This run uses the ASAP7 PDK with modified .lib files. The gates' delay, capacitance and power values were changed, so the results differ from those of the original ASAP7. The other PDK files (.lef, .gds, wire RC) are unchanged.

**src/rtl/sa3d_pkg.sv**
```systemverilog
// Shared constants, FSM state type and helpers for the SA3D stream blocks.
package sa3d_pkg;

  localparam int SA3D_DATA_W = 64;
  localparam int SA3D_LANES  = SA3D_DATA_W / 8;

  typedef enum logic [1:0] {
    IDLE  = 2'd0,
    RUN   = 2'd1,
    DRAIN = 2'd2
  } state_e;

  // Number of beats needed to carry n int8 elements over 'lanes' byte lanes.
  function automatic logic [31:0] ceil_div_lanes(input logic [31:0] n, input int unsigned lanes);
    return (n + 32'(lanes) - 32'd1) / 32'(lanes);
  endfunction

endpackage

```
**src/rtl/sa3d_sync_fifo_fwft.sv**
```systemverilog
// First-word-fall-through synchronous FIFO; head entry is visible on rd_data_o
// whenever valid_o is high. clr_i empties the FIFO in one cycle.
module sa3d_sync_fifo_fwft #(
  parameter int DATA_W = 64,
  parameter int DEPTH  = 16
) (
  input  logic              clk,
  input  logic              reset,
  input  logic              clr_i,
  input  logic              wr_en_i,
  input  logic [DATA_W-1:0] wr_data_i,
  output logic              full_o,
  input  logic              rd_en_i,
  output logic [DATA_W-1:0] rd_data_o,
  output logic              valid_o
);

  localparam int AW = $clog2(DEPTH);

  logic [DATA_W-1:0] mem_q [DEPTH];
  logic [AW-1:0]     wr_ptr_q, rd_ptr_q;
  logic [AW:0]       cnt_q;
  logic              push, pop;

  assign valid_o   = (cnt_q != '0);
  assign full_o    = (cnt_q == (AW+1)'(DEPTH));
  assign pop       = rd_en_i && valid_o;
  // A pop in the same cycle frees the slot, so a full FIFO can still accept.
  assign push      = wr_en_i && (!full_o || pop);
  assign rd_data_o = mem_q[rd_ptr_q];

  always_ff @(posedge clk) begin
    if (reset || clr_i) begin
      wr_ptr_q <= '0;
      rd_ptr_q <= '0;
      cnt_q    <= '0;
    end else begin
      if (push) wr_ptr_q <= wr_ptr_q + 1'b1;
      if (pop)  rd_ptr_q <= rd_ptr_q + 1'b1;
      case ({push, pop})
        2'b10:   cnt_q <= cnt_q + 1'b1;
        2'b01:   cnt_q <= cnt_q - 1'b1;
        default: cnt_q <= cnt_q;
      endcase
    end
  end

  always_ff @(posedge clk) begin
    if (push) mem_q[wr_ptr_q] <= wr_data_i;
  end

endmodule

```
**src/rtl/sa3d_mm2s_tx.sv**
```systemverilog
// SA3D output AXI4-Stream transmitter: buffers result beats and frames them with
// tkeep/tlast. Optional stall counter enabled by SA3D_MM2S_STALL_CNT_EN.
module sa3d_mm2s_tx
  import sa3d_pkg::*;
#(
  parameter int DATA_W     = SA3D_DATA_W,
  parameter int FIFO_DEPTH = 16,
  parameter int DIM_W      = 16
) (
  input  logic                clk,
  input  logic                reset,
  input  logic                Control_start,
  input  logic [DIM_W-1:0]    Img2Col_OutMatrix_Row,
  input  logic [DIM_W-1:0]    Img2Col_OutMatrix_Col,
  input  logic                res_valid,
  output logic                res_ready,
  input  logic [DATA_W-1:0]   res_data,
  output logic [DATA_W-1:0]   m_axis_mm2s_tdata,
  output logic [DATA_W/8-1:0] m_axis_mm2s_tkeep,
  output logic                m_axis_mm2s_tlast,
  output logic                m_axis_mm2s_tvalid,
  input  logic                m_axis_mm2s_tready,
  output logic                busy,
  output logic                done
`ifdef SA3D_MM2S_STALL_CNT_EN
  ,output logic [31:0]        stall_cnt
`endif
);

  localparam int LANES = DATA_W / 8;
  localparam int LW    = $clog2(LANES);

  state_e           state_q;
  logic [DIM_W-1:0] row_cfg_q, col_cfg_q, bpr_q;
  logic [DIM_W-1:0] col_beat_q, row_cnt_q;
  logic [31:0]      total_q, in_cnt_q;
  logic             done_q;

  logic [DIM_W-1:0] bpr_w;
  logic [31:0]      total_w;
  logic             fifo_full, fifo_valid, push, pop;
  logic [DATA_W-1:0] fifo_data;
  logic             last_col, last_row;
  logic [LW-1:0]    rem;
  logic [LANES-1:0] tail_keep, keep_w;

  assign bpr_w   = DIM_W'(ceil_div_lanes(32'(Img2Col_OutMatrix_Col), LANES));
  assign total_w = 32'(Img2Col_OutMatrix_Row) * 32'(bpr_w);

  assign res_ready = (state_q == RUN) && !fifo_full && (in_cnt_q < total_q);
  assign push      = res_valid && res_ready;
  assign pop       = m_axis_mm2s_tvalid && m_axis_mm2s_tready;

  sa3d_sync_fifo_fwft #(
    .DATA_W (DATA_W),
    .DEPTH  (FIFO_DEPTH)
  ) u_fifo (
    .clk       (clk),
    .reset     (reset),
    .clr_i     (Control_start),
    .wr_en_i   (push),
    .wr_data_i (res_data),
    .full_o    (fifo_full),
    .rd_en_i   (pop),
    .rd_data_o (fifo_data),
    .valid_o   (fifo_valid)
  );

  // Framing derives only from counters that move on handshakes, so the beat
  // attributes stay stable while the sink stalls.
  assign last_col  = (col_beat_q == bpr_q - DIM_W'(1));
  assign last_row  = (row_cnt_q == row_cfg_q - DIM_W'(1));
  assign rem       = col_cfg_q[LW-1:0];
  assign tail_keep = LANES'((32'd1 << rem) - 32'd1);
  assign keep_w    = (last_col && rem != '0) ? tail_keep : '1;

  assign m_axis_mm2s_tvalid = fifo_valid;
  assign m_axis_mm2s_tdata  = fifo_valid ? fifo_data : '0;
  assign m_axis_mm2s_tkeep  = fifo_valid ? keep_w : '0;
  assign m_axis_mm2s_tlast  = fifo_valid && last_col && last_row;

  assign busy = (state_q != IDLE);
  assign done = done_q;

  always_ff @(posedge clk) begin
    if (reset) begin
      state_q    <= IDLE;
      row_cfg_q  <= '0;
      col_cfg_q  <= '0;
      bpr_q      <= '0;
      total_q    <= '0;
      in_cnt_q   <= '0;
      col_beat_q <= '0;
      row_cnt_q  <= '0;
      done_q     <= 1'b0;
    end else begin
      done_q <= 1'b0;
      if (Control_start) begin
        // Fresh start or abort of a running frame: no done for the old frame.
        row_cfg_q  <= Img2Col_OutMatrix_Row;
        col_cfg_q  <= Img2Col_OutMatrix_Col;
        bpr_q      <= bpr_w;
        total_q    <= total_w;
        in_cnt_q   <= '0;
        col_beat_q <= '0;
        row_cnt_q  <= '0;
        if (total_w == '0) begin
          state_q <= IDLE;
          done_q  <= 1'b1;
        end else begin
          state_q <= RUN;
        end
      end else begin
        if (push) in_cnt_q <= in_cnt_q + 32'd1;
        if (pop) begin
          if (last_col) begin
            col_beat_q <= '0;
            row_cnt_q  <= row_cnt_q + DIM_W'(1);
          end else begin
            col_beat_q <= col_beat_q + DIM_W'(1);
          end
        end
        case (state_q)
          RUN:     if (push && (in_cnt_q + 32'd1 == total_q)) state_q <= DRAIN;
          DRAIN:   if (pop && m_axis_mm2s_tlast) begin
                     state_q <= IDLE;
                     done_q  <= 1'b1;
                   end
          default: state_q <= state_q;
        endcase
      end
    end
  end

`ifdef SA3D_MM2S_STALL_CNT_EN
  logic [31:0] stall_cnt_q;

  always_ff @(posedge clk) begin
    if (reset || Control_start) begin
      stall_cnt_q <= '0;
    end else if (m_axis_mm2s_tvalid && !m_axis_mm2s_tready && stall_cnt_q != '1) begin
      stall_cnt_q <= stall_cnt_q + 32'd1;
    end
  end

  assign stall_cnt = stall_cnt_q;
`endif

endmodule

```
**config.mk**
```make
export PLATFORM = asap7
export DESIGN_NAME = sa3d_mm2s_tx
export DESIGN_NICKNAME = d
export VERILOG_FILES = /design/src/rtl/sa3d_pkg.sv /design/src/rtl/sa3d_sync_fifo_fwft.sv /design/src/rtl/sa3d_mm2s_tx.sv
export SDC_FILE = /design/constraint.sdc
export NUM_CORES = 2
export LEC_CHECK = 0
export BUFFER_PORTS_ARGS = -buffer_cell BUFx2_ASAP7_75t_R
export CORE_MARGIN = 2.5
export CORE_UTILIZATION = 40
export CORNER = TC
export CTS_CLUSTER_SIZE = 16
export DETAILED_ROUTE_END_ITERATION = 8
export PLACE_DENSITY = 0.57
export SYNTH_ARGS = -nofsm -noshare
export SYNTH_HDL_FRONTEND = slang
export SYNTH_HIERARCHICAL = 1
export SYNTH_MINIMUM_KEEP_SIZE = 0
export SYNTH_SLANG_ARGS = --single-unit
export TC_NLDM_LIB_FILES = /design/modified/asap7sc7p5t_AO_RVT_TT_nldm_211120.lib /design/modified/asap7sc7p5t_INVBUF_RVT_TT_nldm_220122.lib /design/modified/asap7sc7p5t_OA_RVT_TT_nldm_211120.lib /design/modified/asap7sc7p5t_SIMPLE_RVT_TT_nldm_211120.lib /design/modified/asap7sc7p5t_SEQ_RVT_TT_nldm_220123.lib
export TNS_END_PERCENT = 1
```
**constraint.sdc**
```tcl
# times in ps, capacitances in fF
create_clock -name clk -period 1200 [get_ports clk]
set_clock_uncertainty 5 [all_clocks]
set_input_delay 120 -clock clk [delete_from_list [all_inputs] [get_ports clk]]
set_output_delay 120 -clock clk [all_outputs]
set_load 1 [all_outputs]
```
**asap7_excerpts/config.mk**
```make
# Some lines of asap7/config.mk
# The design's config.mk overrides what is set with ?=.
export DONT_USE_CELLS          = *x1p*_ASAP7* *xp*_ASAP7*
export DONT_USE_CELLS          += SDF* ICG*
export MIN_ROUTING_LAYER       ?= M2
export MIN_CLK_ROUTING_LAYER   ?= M4
export MAX_ROUTING_LAYER       ?= M7
```
**asap7_excerpts/tech.lef**
```lef
# Some lines of asap7/lef/asap7_tech_1x_201209.lef
LAYER M1
  TYPE ROUTING ;
  DIRECTION VERTICAL ;
  PITCH 0.036 ;
  WIDTH 0.018 ;
END M1
LAYER M2
  TYPE ROUTING ;
  DIRECTION HORIZONTAL ;
  WIDTH 0.018 ;
  PITCH 0.045 0.036 ;
END M2
LAYER M3
  TYPE ROUTING ;
  DIRECTION VERTICAL ;
  PITCH 0.036 ;
  WIDTH 0.018 ;
END M3
LAYER M4
  TYPE ROUTING ;
  DIRECTION HORIZONTAL ;
  PITCH 0.048 ;
  WIDTH 0.024 ;
END M4
LAYER M5
  TYPE ROUTING ;
  DIRECTION VERTICAL ;
  PITCH 0.048 ;
  WIDTH 0.024 ;
END M5
LAYER M6
  TYPE ROUTING ;
  DIRECTION HORIZONTAL ;
  PITCH 0.064 ;
  WIDTH 0.032 ;
END M6
LAYER M7
  TYPE ROUTING ;
  DIRECTION VERTICAL ;
  PITCH 0.064 ;
  WIDTH 0.032 ;
  TYPE ROUTING ;
  DIRECTION VERTICAL ;
END M7
# Some lines of asap7/lef/asap7sc7p5t_28_R_1x_220121a.lef
SITE asap7sc7p5t
  CLASS CORE ;
  SIZE 0.054 BY 0.270 ;
END asap7sc7p5t
```
**asap7_excerpts/setRC.tcl**
```tcl
# Some lines of asap7/setRC.tcl
# kohm/um and fF/um, for estimates until the routed wires are extracted.
set_layer_rc -layer M2 -resistance 4.62311E-02 -capacitance 1.84542E-01
set_layer_rc -layer M3 -resistance 3.63251E-02 -capacitance 1.53955E-01
set_layer_rc -layer M4 -resistance 2.03083E-02 -capacitance 1.89434E-01
set_layer_rc -layer M5 -resistance 1.93005E-02 -capacitance 1.71593E-01
set_layer_rc -layer M6 -resistance 1.18619E-02 -capacitance 1.76146E-01
set_layer_rc -layer M7 -resistance 1.25311E-02 -capacitance 1.47030E-01
set_wire_rc -signal -resistance 3.23151E-02 -capacitance 1.73323E-01
set_wire_rc -clock -resistance 5.13971E-02 -capacitance 1.44549E-01
```
**asap7_excerpts/modified/cells.lib**
```liberty
/* modified .lib: these are not the original PDK's values */
/* An excerpt, not the whole library; the values are the modified ones that the flow read. It holds,
   for a selection of cell families, the type with the most total area after synthesis. It also
   covers part of the worst setup path after synthesis. Some of that path's arcs have their delay
   table, with only the index points near the path's slews and loads. Of an arc's conditions, only
   those that set its delay on the path are kept. Further tables are examples, with their first few
   index points only. All files have the units and conditions of the first. Everything else is left
   out. */
/* /design/modified/asap7sc7p5t_AO_RVT_TT_nldm_211120.lib (modified) */
library (asap7sc7p5t_AO_RVT_TT_nldm_211120) {
  delay_model : table_lookup;
  capacitive_load_unit (1,ff);
  leakage_power_unit : "1pW";
  time_unit : "1ps";
  voltage_unit : "1V";
  nom_voltage : 0.7;
  lu_table_template (delay_template_7x7_x1) {
    variable_1 : input_net_transition;
    variable_2 : total_output_net_capacitance;
  }
  cell (AO21x1_ASAP7_75t_R) {
    area : 0.08748;
    leakage_power () {
      value : 78.8665;
    }
    pin (Y) {
      direction : output;
      function : "(A1 * A2) + (B)";
      max_capacitance : 46.08;
      timing () {
        related_pin : "B";
        timing_sense : positive_unate;
        timing_type : combinational;
        when : "(!A1 * A2)";
        cell_fall (delay_template_7x7_x1) {
          index_1 ("5, 10, 20");
          index_2 ("1.44, 2.88, 5.76");
          values ( \
            "18.8503, 23.011, 30.6519", \
            "19.8368, 23.995, 31.6404", \
            "21.8424, 26.0074, 33.6585" \
          );
        }
      }
    }
    pin (A1) {
      direction : input;
      capacitance : 0.394778;
      rise_capacitance : 0.394778;
      fall_capacitance : 0.38871;
    }
    pin (A2) {
      direction : input;
      capacitance : 0.404714;
      rise_capacitance : 0.404714;
      fall_capacitance : 0.404423;
    }
    pin (B) {
      direction : input;
      capacitance : 0.405223;
      rise_capacitance : 0.400802;
      fall_capacitance : 0.405223;
    }
  }
}
/* /design/modified/asap7sc7p5t_INVBUF_RVT_TT_nldm_220122.lib (modified) */
library (asap7sc7p5t_INVBUF_RVT_TT_nldm_211120) {
  lu_table_template (delay_template_7x7_x1) {
    variable_1 : input_net_transition;
    variable_2 : total_output_net_capacitance;
  }
  power_lut_template (power_template_7x7_x1) {
    variable_1 : input_transition_time;
    variable_2 : total_output_net_capacitance;
  }
  cell (BUFx2_ASAP7_75t_R) {
    area : 0.0729;
    leakage_power () {
      value : 91.4054;
    }
    pin (Y) {
      direction : output;
      function : "A";
      max_capacitance : 92.16;
      timing () {
        related_pin : "A";
        timing_sense : positive_unate;
        timing_type : combinational;
        cell_rise (delay_template_7x7_x1) {
          index_1 ("5, 10, 20, 40, 80");
          index_2 ("2.88, 5.76, 11.52");
          values ( \
            "22.3392, 28.9302, 41.5485", \
            "24.2234, 30.9352, 43.4784", \
            "27.8114, 34.3733, 46.9135", \
            "33.8336, 40.464, 53.0578", \
            "41.9519, 48.6304, 61.2919" \
          );
        }
      }
      internal_power () {
        related_pin : "A";
        rise_power (power_template_7x7_x1) {
          index_1 ("5, 10, 20");
          index_2 ("1.44, 2.88");
          values ( \
            "0.1008, 0.10562", \
            "0.0986858, 0.103106", \
            "0.0942854, 0.0971071" \
          );
        }
      }
    }
    pin (A) {
      direction : input;
      capacitance : 0.470166;
      rise_capacitance : 0.470166;
      fall_capacitance : 0.470122;
    }
  }
  cell (INVx1_ASAP7_75t_R) {
    area : 0.04374;
    leakage_power () {
      value : 46.0429;
    }
    pin (Y) {
      direction : output;
      function : "!A";
      max_capacitance : 46.08;
      timing () {
        related_pin : "A";
        timing_sense : negative_unate;
        timing_type : combinational;
        cell_rise (delay_template_7x7_x1) {
          index_1 ("5, 10");
          index_2 ("0.72, 1.44");
          values ( \
            "5.73293, 8.16824", \
            "7.22047, 9.6412" \
          );
        }
      }
    }
    pin (A) {
      direction : input;
      capacitance : 0.477345;
      rise_capacitance : 0.477345;
      fall_capacitance : 0.477128;
    }
  }
}
/* /design/modified/asap7sc7p5t_OA_RVT_TT_nldm_211120.lib (modified) */
library (asap7sc7p5t_OA_RVT_TT_nldm_211120) {
  lu_table_template (delay_template_7x7_x1) {
    variable_1 : input_net_transition;
    variable_2 : total_output_net_capacitance;
  }
  cell (OA211x2_ASAP7_75t_R) {
    area : 0.11664;
    leakage_power () {
      value : 106.159;
    }
    pin (Y) {
      direction : output;
      function : "(A1 * B * C) + (A2 * B * C)";
      max_capacitance : 92.16;
    }
    pin (A1) {
      direction : input;
      capacitance : 0.507616;
      rise_capacitance : 0.502448;
      fall_capacitance : 0.507616;
    }
    pin (A2) {
      direction : input;
      capacitance : 0.537584;
      rise_capacitance : 0.537317;
      fall_capacitance : 0.537584;
    }
    pin (B) {
      direction : input;
      capacitance : 0.409564;
      rise_capacitance : 0.409564;
      fall_capacitance : 0.403051;
    }
    pin (C) {
      direction : input;
      capacitance : 0.420632;
      rise_capacitance : 0.420632;
      fall_capacitance : 0.41169;
    }
  }
  cell (OA21x2_ASAP7_75t_R) {
    area : 0.10206;
    pin (Y) {
      direction : output;
      function : "(A1 * B) + (A2 * B)";
      max_capacitance : 92.16;
      timing () {
        related_pin : "A2";
        timing_sense : positive_unate;
        timing_type : combinational;
        cell_fall (delay_template_7x7_x1) {
          index_1 ("5, 10, 20");
          index_2 ("1.44, 2.88, 5.76");
          values ( \
            "21.1371, 24.2106, 29.3194", \
            "22.3504, 25.4338, 30.5298", \
            "25.1544, 28.2367, 33.3457" \
          );
        }
      }
    }
    pin (A1) {
      direction : input;
      capacitance : 0.576871;
      rise_capacitance : 0.569031;
      fall_capacitance : 0.576871;
    }
    pin (A2) {
      direction : input;
      capacitance : 0.608287;
      rise_capacitance : 0.607281;
      fall_capacitance : 0.608287;
    }
    pin (B) {
      direction : input;
      capacitance : 0.59556;
      rise_capacitance : 0.59556;
      fall_capacitance : 0.587715;
    }
  }
}
/* /design/modified/asap7sc7p5t_SIMPLE_RVT_TT_nldm_211120.lib (modified) */
library (asap7sc7p5t_SIMPLE_RVT_TT_nldm_211120) {
  lu_table_template (delay_template_7x7_x1) {
    variable_1 : input_net_transition;
    variable_2 : total_output_net_capacitance;
  }
  power_lut_template (power_template_7x7_x1) {
    variable_1 : input_transition_time;
    variable_2 : total_output_net_capacitance;
  }
  cell (AND2x2_ASAP7_75t_R) {
    area : 0.08748;
    leakage_power () {
      value : 80.8844;
    }
    pin (Y) {
      direction : output;
      function : "(A * B)";
      max_capacitance : 92.16;
    }
    pin (A) {
      direction : input;
      capacitance : 0.521992;
      rise_capacitance : 0.521992;
      fall_capacitance : 0.507711;
    }
    pin (B) {
      direction : input;
      capacitance : 0.568428;
      rise_capacitance : 0.568107;
      fall_capacitance : 0.568428;
    }
  }
  cell (AND4x1_ASAP7_75t_R) {
    area : 0.10206;
    pin (Y) {
      direction : output;
      function : "(A * B * C * D)";
      max_capacitance : 46.08;
      timing () {
        related_pin : "D";
        timing_sense : positive_unate;
        timing_type : combinational;
        cell_rise (delay_template_7x7_x1) {
          index_1 ("10, 20");
          index_2 ("0.72, 1.44, 2.88");
          values ( \
            "24.0926, 27.379, 32.8939", \
            "25.3238, 28.6048, 34.1161" \
          );
        }
      }
    }
    pin (A) {
      direction : input;
      capacitance : 0.64219;
      rise_capacitance : 0.64094;
      fall_capacitance : 0.64219;
    }
    pin (B) {
      direction : input;
      capacitance : 0.596723;
      rise_capacitance : 0.596723;
      fall_capacitance : 0.584463;
    }
    pin (C) {
      direction : input;
      capacitance : 0.593248;
      rise_capacitance : 0.593248;
      fall_capacitance : 0.578977;
    }
    pin (D) {
      direction : input;
      capacitance : 0.613201;
      rise_capacitance : 0.613201;
      fall_capacitance : 0.599186;
    }
  }
  cell (FAx1_ASAP7_75t_R) {
    area : 0.20412;
    leakage_power () {
      value : 129.435;
    }
    pin (CON) {
      direction : output;
      function : "(!A * !B) + (!A * !CI) + (!B * !CI)";
      max_capacitance : 46.08;
    }
    pin (SN) {
      direction : output;
      function : "(A * B * !CI) + (A * !B * CI) + (!A * B * CI) + (!A * !B * !CI)";
      max_capacitance : 46.08;
      timing () {
        related_pin : "A";
        timing_sense : positive_unate;
        timing_type : combinational;
        when : "(!B * CI)";
        cell_rise (delay_template_7x7_x1) {
          index_1 ("5, 10");
          index_2 ("1.44, 2.88, 5.76");
          values ( \
            "40.6673, 62.3335, 105.536", \
            "41.8866, 63.5873, 106.82" \
          );
        }
      }
    }
    pin (A) {
      direction : input;
      capacitance : 1.46157;
      rise_capacitance : 1.45863;
      fall_capacitance : 1.46157;
    }
    pin (B) {
      direction : input;
      capacitance : 1.59737;
      rise_capacitance : 1.59669;
      fall_capacitance : 1.59737;
    }
    pin (CI) {
      direction : input;
      capacitance : 1.19557;
      rise_capacitance : 1.19384;
      fall_capacitance : 1.19557;
    }
  }
  cell (NAND2x1_ASAP7_75t_R) {
    area : 0.08748;
    leakage_power () {
      value : 91.2355;
    }
    pin (Y) {
      direction : output;
      function : "(!A) + (!B)";
      max_capacitance : 46.08;
      timing () {
        related_pin : "B";
        timing_sense : negative_unate;
        timing_type : combinational;
        cell_fall (delay_template_7x7_x1) {
          index_1 ("5, 10, 20, 40");
          index_2 ("0.72, 1.44");
          values ( \
            "4.36994, 5.80205", \
            "5.4563, 6.88392", \
            "6.84459, 8.7829", \
            "8.64548, 11.3225" \
          );
        }
      }
      internal_power () {
        related_pin : "B";
        rise_power (power_template_7x7_x1) {
          index_1 ("5, 10");
          index_2 ("0.72, 1.44");
          values ( \
            "0.135726, 0.141126", \
            "0.130387, 0.134617" \
          );
        }
      }
    }
    pin (A) {
      direction : input;
      capacitance : 1.00008;
      rise_capacitance : 1.00008;
      fall_capacitance : 0.963511;
    }
    pin (B) {
      direction : input;
      capacitance : 1.00023;
      rise_capacitance : 0.998731;
      fall_capacitance : 1.00023;
    }
  }
  cell (NOR2x1_ASAP7_75t_R) {
    area : 0.08748;
    leakage_power () {
      value : 43.4933;
    }
    pin (Y) {
      direction : output;
      function : "(!A * !B)";
      max_capacitance : 46.08;
      timing () {
        related_pin : "A";
        timing_sense : negative_unate;
        timing_type : combinational;
        cell_rise (delay_template_7x7_x1) {
          index_1 ("5, 10");
          index_2 ("0.72, 1.44");
          values ( \
            "7.12204, 9.27502", \
            "8.27587, 10.4459" \
          );
        }
      }
    }
    pin (A) {
      direction : input;
      capacitance : 0.75102;
      rise_capacitance : 0.722807;
      fall_capacitance : 0.75102;
    }
    pin (B) {
      direction : input;
      capacitance : 0.762885;
      rise_capacitance : 0.762885;
      fall_capacitance : 0.761033;
    }
  }
  cell (OR3x1_ASAP7_75t_R) {
    area : 0.08748;
    leakage_power () {
      value : 88.9079;
    }
    pin (Y) {
      direction : output;
      function : "(A) + (B) + (C)";
      max_capacitance : 46.08;
      timing () {
        related_pin : "C";
        timing_sense : positive_unate;
        timing_type : combinational;
        cell_fall (delay_template_7x7_x1) {
          index_1 ("10, 20");
          index_2 ("0.72, 1.44, 2.88");
          values ( \
            "24.1314, 27.1168, 32.0554", \
            "25.8649, 28.8461, 33.7643" \
          );
        }
      }
    }
    pin (A) {
      direction : input;
      capacitance : 0.496868;
      rise_capacitance : 0.496868;
      fall_capacitance : 0.495106;
    }
    pin (B) {
      direction : input;
      capacitance : 0.464572;
      rise_capacitance : 0.455064;
      fall_capacitance : 0.464572;
    }
    pin (C) {
      direction : input;
      capacitance : 0.464812;
      rise_capacitance : 0.454417;
      fall_capacitance : 0.464812;
    }
  }
  cell (XNOR2x2_ASAP7_75t_R) {
    area : 0.16038;
    leakage_power () {
      value : 111.172;
    }
    pin (Y) {
      direction : output;
      function : "(A * B) + (!A * !B)";
      max_capacitance : 92.16;
    }
    pin (A) {
      direction : input;
      capacitance : 0.787851;
      rise_capacitance : 0.784398;
      fall_capacitance : 0.787851;
    }
    pin (B) {
      direction : input;
      capacitance : 0.761682;
      rise_capacitance : 0.761682;
      fall_capacitance : 0.676974;
    }
  }
  cell (XOR2x2_ASAP7_75t_R) {
    area : 0.16038;
    pin (Y) {
      direction : output;
      function : "(A * !B) + (!A * B)";
      max_capacitance : 92.16;
      timing () {
        related_pin : "A";
        timing_sense : negative_unate;
        timing_type : combinational;
        when : "B";
        cell_rise (delay_template_7x7_x1) {
          index_1 ("10, 20");
          index_2 ("1.44, 2.88");
          values ( \
            "32.7842, 36.4749", \
            "35.9425, 39.5938" \
          );
        }
      }
    }
    pin (A) {
      direction : input;
      capacitance : 0.745878;
      rise_capacitance : 0.679709;
      fall_capacitance : 0.745878;
    }
    pin (B) {
      direction : input;
      capacitance : 0.787345;
      rise_capacitance : 0.787345;
      fall_capacitance : 0.781113;
    }
  }
}
/* /design/modified/asap7sc7p5t_SEQ_RVT_TT_nldm_220123.lib (modified) */
library (asap7sc7p5t_SEQ_RVT_TT_nldm_220123) {
  lu_table_template (delay_template_7x7) {
    variable_1 : input_net_transition;
    variable_2 : total_output_net_capacitance;
  }
  power_lut_template (passive_power_template_7x1) {
    variable_1 : input_transition_time;
  }
  cell (DFFHQNx1_ASAP7_75t_R) {
    area : 0.2916;
    leakage_power () {
      value : 105.679;
    }
    pin (QN) {
      direction : output;
      function : "IQN";
      max_capacitance : 46.08;
      timing () {
        related_pin : "CLK";
        timing_sense : non_unate;
        timing_type : rising_edge;
        cell_rise (delay_template_7x7) {
          index_1 ("5, 10");
          index_2 ("0.72, 1.44");
          values ( \
            "34.6953, 38.3013", \
            "35.9724, 39.5824" \
          );
        }
      }
    }
    pin (CLK) {
      direction : input;
      capacitance : 0.34181;
      rise_capacitance : 0.341616;
      fall_capacitance : 0.34181;
      internal_power () {
        when : "(!D * !QN)";
        fall_power (passive_power_template_7x1) {
          index_1 ("5, 10");
          values ( \
            "0.350041, 0.347947" \
          );
        }
      }
    }
    pin (D) {
      direction : input;
      capacitance : 0.402352;
      rise_capacitance : 0.402352;
      fall_capacitance : 0.400108;
    }
    ff (IQN,IQNN) {
      clocked_on : "CLK";
      next_state : "!D";
    }
  }
}
```
Results with the modified .lib:
# Word level (Yosys, flattened, before mapping)
# Memories as Yosys holds them, arrays and structs flattened. A register that Yosys moved wholly into a read port is not among the register bits.
# Index checks and enable logic that the tools add are counted.
[word_totals] regBits=147 ram_bits=1024 out_inout_bits=77 word_cells=79 n_memories=1
[classes] add_sub_neg=12 n_mul=1 n_lt_le_gt_ge=1 n_eq_ne=10 n_shift=1 mux=18 reduce_logical=23
[mem_list] memory="u_fifo.mem_q" depth=16 word_bits=64 rd=1 rd_ports_with_merged_regs=1 write_ports=1 line_no="sa3d_sync_fifo_fwft.sv:20" text="logic [DATA_W-1:0] mem_q [DEPTH];"
[op_table] cell="64-bit two-way mux" n=1
[op_table] cell="16-bit by 1-bit adder with 16-bit output, second input constant" n=2
[op_table] cell="32-bit by 1-bit adder with 32-bit output, second input constant" n=1
[op_table] cell="16-bit == test" n=2
[op_table] cell="32-bit == test" n=1
[op_table] cell="32-bit zero test" n=1
[op_table] cell="32-bit < comparator" n=1
[op_table] cell="16-bit by 16-bit multiplier with 32-bit output" n=1
[op_table] cell="16-bit by 1-bit subtractor with 16-bit output, second input constant" n=2
[op_table] cell="17-bit by 1-bit subtractor with 18-bit output, second input constant" n=1
[op_table] cell="16-bit by 4-bit adder with 17-bit output, second input constant" n=1
[op_table] cell="16-bit two-way mux" n=1
[op_table] cell="8-bit two-way mux" n=2
[op_table] cell="1-bit logical AND" n=11
[op_table] cell="5-bit case mux with 2 select lines" n=1
[op_table] cell="4-bit by 1-bit adder with 4-bit output, second input constant" n=2
[op_table] cell="4-bit two-way mux" n=2
[op_table] cell="1-bit by 3-bit left shift with 8-bit output, first input constant" n=1
[op_table] cell="8-bit by 1-bit subtractor with 8-bit output, second input constant" n=1
[op_table] cell="1-bit two-way mux" n=7
[op_table] cell="2-bit two-way mux" n=3
[op_table] cell="3-bit nonzero test" n=2
[op_table] cell="5-bit by 1-bit adder with 5-bit output, second input constant" n=1
[op_table] cell="5-bit == test, second input constant" n=1
[op_table] cell="other kinds (13)" n=17

# Logic depth before layout (Yosys ltp)
[logic_depth] ltp_word=9 depth_mapped=31 depth_no_buf=28

# Cells and area by module
# The synthesis kept the hierarchy.
[by_module_without_submodules] mod="sa3d_sync_fifo_fwft" instances=1 cells_each=6318 area_per_inst_um2=757.533 seq_area_each_um2=303.556
[by_module_without_submodules] mod="sa3d_mm2s_tx" instances=1 cells_each=1965 area_per_inst_um2=229.270 seq_area_each_um2=37.616

# Worst setup path before layout
# OpenSTA, ideal clock, no wires.
[synth_path] path_type="input -> register" start="input port Img2Col_OutMatrix_Col[3]" end="register done_q, in the netlist done" t_arrival_ps=903.3 required_ps=1181.3 slack_ps=278.0 stages=27 path_buffers=2 path_cell_list="OA31x2 > AND3x1 > AND2x2 > NAND2x1 > XNOR2x2 > BUFx2 > BUFx2 > AND2x2 > FAx1 > XNOR2x2 > XOR2x2 > FAx1 > INVx1 > FAx1 > INVx1 > FAx1 > OA211x2 > AO21x1 > OR3x1 > OA21x2 > XOR2x2 > AND5x1 > AND4x1 > AND5x1 > AND4x1 > AND5x1 > OA211x2"
[synth_via] elab_chain_len=6
[synth_rtl] element="from (decl)" line_no="sa3d_mm2s_tx.sv:14" text="input logic [DIM_W-1:0] Img2Col_OutMatrix_Col,"
[synth_rtl] element="16-bit by 4-bit adder with 17-bit output" line_no="sa3d_pkg.sv:15" text="return (n + 32'(lanes) - 32'd1) / 32'(lanes);"
[synth_rtl] element="17-bit by 1-bit subtractor with 18-bit output" line_no="sa3d_pkg.sv:15"
[synth_rtl] element="16-bit by 16-bit multiplier with 32-bit output" line_no="sa3d_mm2s_tx.sv:48" text="assign total_w = 32'(Img2Col_OutMatrix_Row) * 32'(bpr_w);"
[synth_rtl] element="32-bit zero test" line_no="sa3d_mm2s_tx.sv:107" text="if (total_w == '0) begin"
[synth_rtl] element="1-bit two-way mux" line_no="sa3d_mm2s_tx.sv:107"
[synth_rtl] element="1-bit two-way mux" line_no="sa3d_mm2s_tx.sv:98" text="if (Control_start) begin"
[synth_rtl] element="to (signal assigned)" line_no="sa3d_mm2s_tx.sv:95" text="done_q <= 1'b0;"
[synth_rtl] element="to (signal assigned)" line_no="sa3d_mm2s_tx.sv:97" text="done_q <= 1'b0;"
[synth_rtl] element="to (signal assigned)" line_no="sa3d_mm2s_tx.sv:109" text="done_q <= 1'b1;"
[synth_rtl] element="to (decl)" line_no="sa3d_mm2s_tx.sv:37" text="logic done_q;"
# No other way between the ends.
# A chain may end at the register's enable or synchronous reset.

# Final worst setup path
# Same ends and word-level chain as after synthesis.

# Cells and area after synthesis, for the excerpt's cell types
[synth_cells_by_type] cell_type="DFFHQNx1" n=1170 area_um2=341.172
[synth_cells_by_type] cell_type="NAND2x1" n=1000 area_um2=87.480
[synth_cells_by_type] cell_type="BUFx2" n=1088 area_um2=79.315
[synth_cells_by_type] cell_type="AO21x1" n=881 area_um2=77.070
[synth_cells_by_type] cell_type="OA211x2" n=538 area_um2=62.752
[synth_cells_by_type] cell_type="NOR2x1" n=717 area_um2=62.723
[synth_cells_by_type] cell_type="OA21x2" n=478 area_um2=48.785
[synth_cells_by_type] cell_type="INVx1" n=770 area_um2=33.680
[synth_cells_by_type] cell_type="FAx1" n=149 area_um2=30.414
[synth_cells_by_type] cell_type="AND2x2" n=291 area_um2=25.457
[synth_cells_by_type] cell_type="XNOR2x2" n=156 area_um2=25.019
[synth_cells_by_type] cell_type="OR3x1" n=183 area_um2=16.009
[synth_cells_by_type] cell_type="XOR2x2" n=90 area_um2=14.434
[synth_cells_by_type] cell_type="AND4x1" n=31 area_um2=3.164
[synth_cells_by_type] cell_type="other types (30)" n=741 area_um2=79.330
[synth_cells_by_type] cell_type="total" n=8283 area_um2=986.804

# Cell delays on the worst setup path before layout
# OpenSTA, ideal clock, no wires.
[synth_launch] path_type="input -> register" input_arrival_ps=120.0
[synth_path_arcs] cell_type="OA31x2" pins="B1 -> Y" edges="rise -> rise" input_slew_ps=0.0 fanout=8 load_cap_fF=5.78 cell_delay_ps=33.4 out_arrival_ps=153.4
[synth_path_arcs] cell_type="AND3x1" pins="A -> Y" edges="rise -> rise" input_slew_ps=28.3 fanout=2 load_cap_fF=1.36 cell_delay_ps=24.8 out_arrival_ps=178.3
[synth_path_arcs] cell_type="AND2x2" pins="B -> Y" edges="rise -> rise" input_slew_ps=14.6 fanout=3 load_cap_fF=2.38 cell_delay_ps=19.6 out_arrival_ps=197.8
[synth_path_arcs] cell_type="NAND2x1" pins="B -> Y" edges="rise -> fall" input_slew_ps=12.5 fanout=1 load_cap_fF=0.68 cell_delay_ps=5.7 out_arrival_ps=203.6
[synth_path_arcs] cell_type="XNOR2x2" pins="B -> Y" edges="fall -> rise" input_slew_ps=6.2 fanout=3 load_cap_fF=2.47 cell_delay_ps=30.0 out_arrival_ps=233.5
[synth_path_arcs] cell_type="BUFx2" pins="A -> Y" edges="rise -> rise" input_slew_ps=16.4 fanout=10 load_cap_fF=6.76 cell_delay_ps=35.3 out_arrival_ps=268.8
[synth_path_arcs] cell_type="BUFx2" pins="A -> Y" edges="rise -> rise" input_slew_ps=36.3 fanout=10 load_cap_fF=5.68 cell_delay_ps=39.1 out_arrival_ps=308.0
[synth_path_arcs] cell_type="AND2x2" pins="B -> Y" edges="rise -> rise" input_slew_ps=31.6 fanout=1 load_cap_fF=1.46 cell_delay_ps=21.4 out_arrival_ps=329.4
[synth_path_arcs] cell_type="FAx1" pins="A -> SN" edges="rise -> rise" input_slew_ps=9.8 fanout=2 load_cap_fF=1.51 cell_delay_ps=42.9 out_arrival_ps=372.3
[synth_path_arcs] cell_type="XNOR2x2" pins="A -> Y" edges="rise -> fall" input_slew_ps=47.0 fanout=2 load_cap_fF=1.50 cell_delay_ps=43.1 out_arrival_ps=415.4
[synth_path_arcs] cell_type="XOR2x2" pins="A -> Y" edges="fall -> rise" input_slew_ps=12.0 fanout=1 load_cap_fF=1.19 cell_delay_ps=32.8 out_arrival_ps=448.2
[synth_path_arcs] cell_type="FAx1" pins="CI -> SN" edges="rise -> fall" input_slew_ps=11.3 fanout=1 load_cap_fF=0.48 cell_delay_ps=28.7 out_arrival_ps=476.9
[synth_path_arcs] cell_type="[... 3 more ...]"
[synth_path_arcs] cell_type="FAx1" pins="B -> SN" edges="rise -> fall" input_slew_ps=15.5 fanout=5 load_cap_fF=2.79 cell_delay_ps=67.2 out_arrival_ps=599.4
[synth_path_arcs] cell_type="OA211x2" pins="A2 -> Y" edges="fall -> fall" input_slew_ps=52.2 fanout=1 load_cap_fF=0.41 cell_delay_ps=38.2 out_arrival_ps=637.6
[synth_path_arcs] cell_type="AO21x1" pins="B -> Y" edges="fall -> fall" input_slew_ps=11.1 fanout=3 load_cap_fF=1.92 cell_delay_ps=21.4 out_arrival_ps=659.0
[synth_path_arcs] cell_type="OR3x1" pins="C -> Y" edges="fall -> fall" input_slew_ps=14.6 fanout=1 load_cap_fF=0.61 cell_delay_ps=24.5 out_arrival_ps=683.5
[synth_path_arcs] cell_type="OA21x2" pins="A2 -> Y" edges="fall -> fall" input_slew_ps=9.3 fanout=3 load_cap_fF=1.90 cell_delay_ps=23.2 out_arrival_ps=706.7
[synth_path_arcs] cell_type="XOR2x2" pins="A -> Y" edges="fall -> rise" input_slew_ps=11.5 fanout=3 load_cap_fF=2.19 cell_delay_ps=35.2 out_arrival_ps=741.8
[synth_path_arcs] cell_type="AND5x1" pins="A -> Y" edges="rise -> rise" input_slew_ps=15.4 fanout=1 load_cap_fF=0.61 cell_delay_ps=28.8 out_arrival_ps=770.6
[synth_path_arcs] cell_type="AND4x1" pins="D -> Y" edges="rise -> rise" input_slew_ps=12.5 fanout=1 load_cap_fF=0.55 cell_delay_ps=23.6 out_arrival_ps=794.2
[synth_path_arcs] cell_type="AND5x1" pins="E -> Y" edges="rise -> rise" input_slew_ps=10.4 fanout=1 load_cap_fF=0.59 cell_delay_ps=32.0 out_arrival_ps=826.2
[synth_path_arcs] cell_type="AND4x1" pins="C -> Y" edges="rise -> rise" input_slew_ps=12.4 fanout=1 load_cap_fF=0.55 cell_delay_ps=23.4 out_arrival_ps=849.6
[synth_path_arcs] cell_type="AND5x1" pins="E -> Y" edges="rise -> rise" input_slew_ps=10.4 fanout=1 load_cap_fF=0.54 cell_delay_ps=31.9 out_arrival_ps=881.5
[synth_path_arcs] cell_type="OA211x2" pins="A2 -> Y" edges="rise -> rise" input_slew_ps=12.0 fanout=1 load_cap_fF=0.40 cell_delay_ps=21.9 out_arrival_ps=903.3
[synth_capture] t_arrival_ps=903.3 required_ps=1181.3 slack_ps=278.0

Results with the modified .lib:
==> impl_metrics.yaml <==
status:
  status: "complete, no violations"
synthesis:
  netlist_instances: 8283
  synth_top_area_share: 0.3457
  syn-cell-area_um2: 986.8
  synth_most_common_cell: "DFFHQNx1"
  synth_area_leaders: "DFFHQNx1, NAND2x1, BUFx2"
  synth_flop_cell: "DFFHQNx1"
  ys_ff_latch: 1170
  postSynthNetCount: 8533
  yosys.area.top_type: "DFFHQNx1"
  yosysWarnings: 33
  ys_types: 44
  synthArstFlopShare: 0
  avgSynthCellArea_um2: 0.1191
  ys_top_cells_by_count: "DFFHQNx1, BUFx2, NAND2x1"
  yosysSeqAreaShare: 0.3457
final_layout:
  syn_to_final_growth_pct: -3.157
  drive_gt1_frac: 0.2814
  fin_nets: 7539
  diodes: 0
  multi_input_area_um2: 507.8
  regArea_um2: 341.3
  nFillCells: 11540
worst_setup_path:
  worst-setup-path-type: "in -> reg"
  crit_fanout: 21
  critPathCaptureType: "register"
  required_ps: 1286
  cp.arrival_ps: 937
  worstSetupStartpoint: "Img2Col_OutMatrix_Col[3]"
  path_common_cell: "FAx1"
  worst_path_max_delay_cell: "FAx1"
  crit_path_start_kind: "input pin"
  max_stage_delay_ps: 70
  r2r_start: "u_fifo/cnt_q[2]$_SDFFE_PP0P_"
clock_tree:
  cts_tree: "done"
  cts-root-buf: "BUFx16f"
  cts_resized: 0
  insertion_delay_ps: 109
  cts_made_buffers: 84
  cts_buffer_depth: 3
  cts-htree-levels: 3
  cts_sinks: 1170
  path_clk_slew_ps: 14
  cts_hold_buf: 0
  post-cts-setup-buffers: 0
global_routing:
  grt_use_total: 0.08194
  gr-total-overflow: 0
  grt_max_degree: 144
  grtUsagem4: 0.01859
  busiest_layer: "M2"
  grtUsagem3: 0.1659
  use_m2: 0.1981
  grt_pass1_vias: 54650
  grt_first_pass_wirelength_um: 31270
timing:
  relSlewSlack: 0.1008
  rsz0062_at_grt: "no"
  setup_slack_ps: 349.4
  max_freq_mhz: 1176
  period_minus_slack_ps: 850.6
  worst_pin_slew_ps: 287.7
  fin_crit_sh: 0.7089
  setup_viol_count_final: 0
  slew_violations: 0
  finalSetupTns_ps: 0
  hold_viol_final: 0
flow_run:
  maxCapViolCount: 0
placement:
  dp_hpwl_um: 12140
  gp_congestion: 0.5509
  dp_slack_ps: 245.3
  port_buffers: 177
pwr:
  leakage_nw: 563.2
  peakVddDrop_uv: 3707
  power.density_nw_per_um2: 3333
  power_mw: 3.185
min_path:
  hold_start: "in_cnt_q[31]$_SDFFE_PP0P_"
  holdCritPathClass: "reg -> reg"
floorplanning:
  die_x_um: 54.67
  fp.dieArea_um2: 2989
  fp.dieH_um: 54.67
  fp-row-count: 183
  ios: 178
  coreArea_um2: 2452
  start_util: 0.4024
drt:
  wirelength_um: 20950
  drtPass1Iterations: 4
  drt_iter0_drc: 1297
  drc: 0
  vias_per_cell: 7.838
  ant_nets: 0
  vias: 60860
  wire_per_inst_um: 2.698
-- stage by stage --
| stage | instances | util | hold slack, ps | instance area [µm²] |
|---|---|---|---|---|
| 3_3_place_gp | 7661 | 0.3735 | 31.96 | 915.7 |
| 2_1_floorplan | 8283 | - | 30.20 | 986.8 |
| 5_1_grt | 7764 | 0.3897 | 25.19 | 955.6 |
| 4_1_cts | 7764 | 0.3897 | 18.82 | 955.6 |
| 3_5_place_dp | 7661 | 0.3735 | 31.56 | 915.7 |
| 6_report | 7764 | 0.3897 | 32.28 | 955.6 |
-- layer usage --
metal	part of all wire	wire, µm
M6	0.00067	14
M7	0	0
M3	0.48	9984
M2	0.43	8948
M5	0.022	451
M4	0.074	1551
-- layout by cell type, fill, tap and decap left out, types with 23 or more instances in the layout --
master and instances:
AND3x1 156, OAI21x1 89, AO21x1 881, XOR2x2 90, AND4x1 31, OR2x2 107, BUFx2 183, AND2x2 291
BUFx24 77, NOR2x1 717, MAJx2 28, OA21x2 478, INVx1 765, AOI21x1 23, OA211x2 538, OR3x1 183
XNOR2x2 156, FAx1 149, BUFx3 39, NAND2x1 1000, DFFHQNx1 1166
-- worst max-delay path: cells and delay by family --
family          cells  cell delay [ps]
buf+inv             4               59
compound gates      5              123
fa+ha+maj           5              234
simple gates        9              205
xor+xnor            4              188
-- cells by family after synthesis --
group                      count (synthesis)  share of synthesized area
AOI/OAI and AO/OA                       2054                     0.2119
xor gates and xnor gates                 246                    0.03998
adders and majority gates                177                    0.03454
buffers and inverters                   2088                     0.1397
DFF                                     1170                     0.3457
and+or+nand+nor                         2548                     0.2282
-- flip-flops by register name, summed over array words and instances (netlist names), 2 cells and up, named ones only --
register	cells
col_cfg_q	3
u_fifo/mem_q	1024
row_cnt_q	16
u_fifo/cnt_q	5
total_q	29
bpr_q	14
row_cfg_q	16
col_beat_q	16
u_fifo/wr_ptr_q	4
in_cnt_q	32
u_fifo/rd_ptr_q	4
state_q	2
-- where the power goes --
| group | switching [mW] | internal, mW |
|---|---|---|
| logic | 0.792 | 0.700 |
| registers | 0.0892 | 0.837 |
| clock network | 0.352 | 0.414 |
-- final timing paths --
check | end | slack (ps) | cells past startpoint
min reg2reg | in_cnt_q[31]$_SDFFE_PP0P_ | 32 | 1
min | in_cnt_q[31]$_SDFFE_PP0P_ | 32 | 1
max reg2reg | u_fifo/mem_q[9][6]$_DFFE_PP_ | 428 | 17
max | done$_SDFF_PP0_ | 349 | 27
-- final cells by class --
class                           count  area share
Clock buffer                       96     0.03958
Clock inverter                      7    0.002197
Inverter                          771     0.03547
Multi-Input combinational cell   5025      0.5314
Sequential cell                  1170      0.3571
Tap cell                          458     0.01398
Timing Repair Buffer              237     0.02028
(Power assumes the default switching activity.)
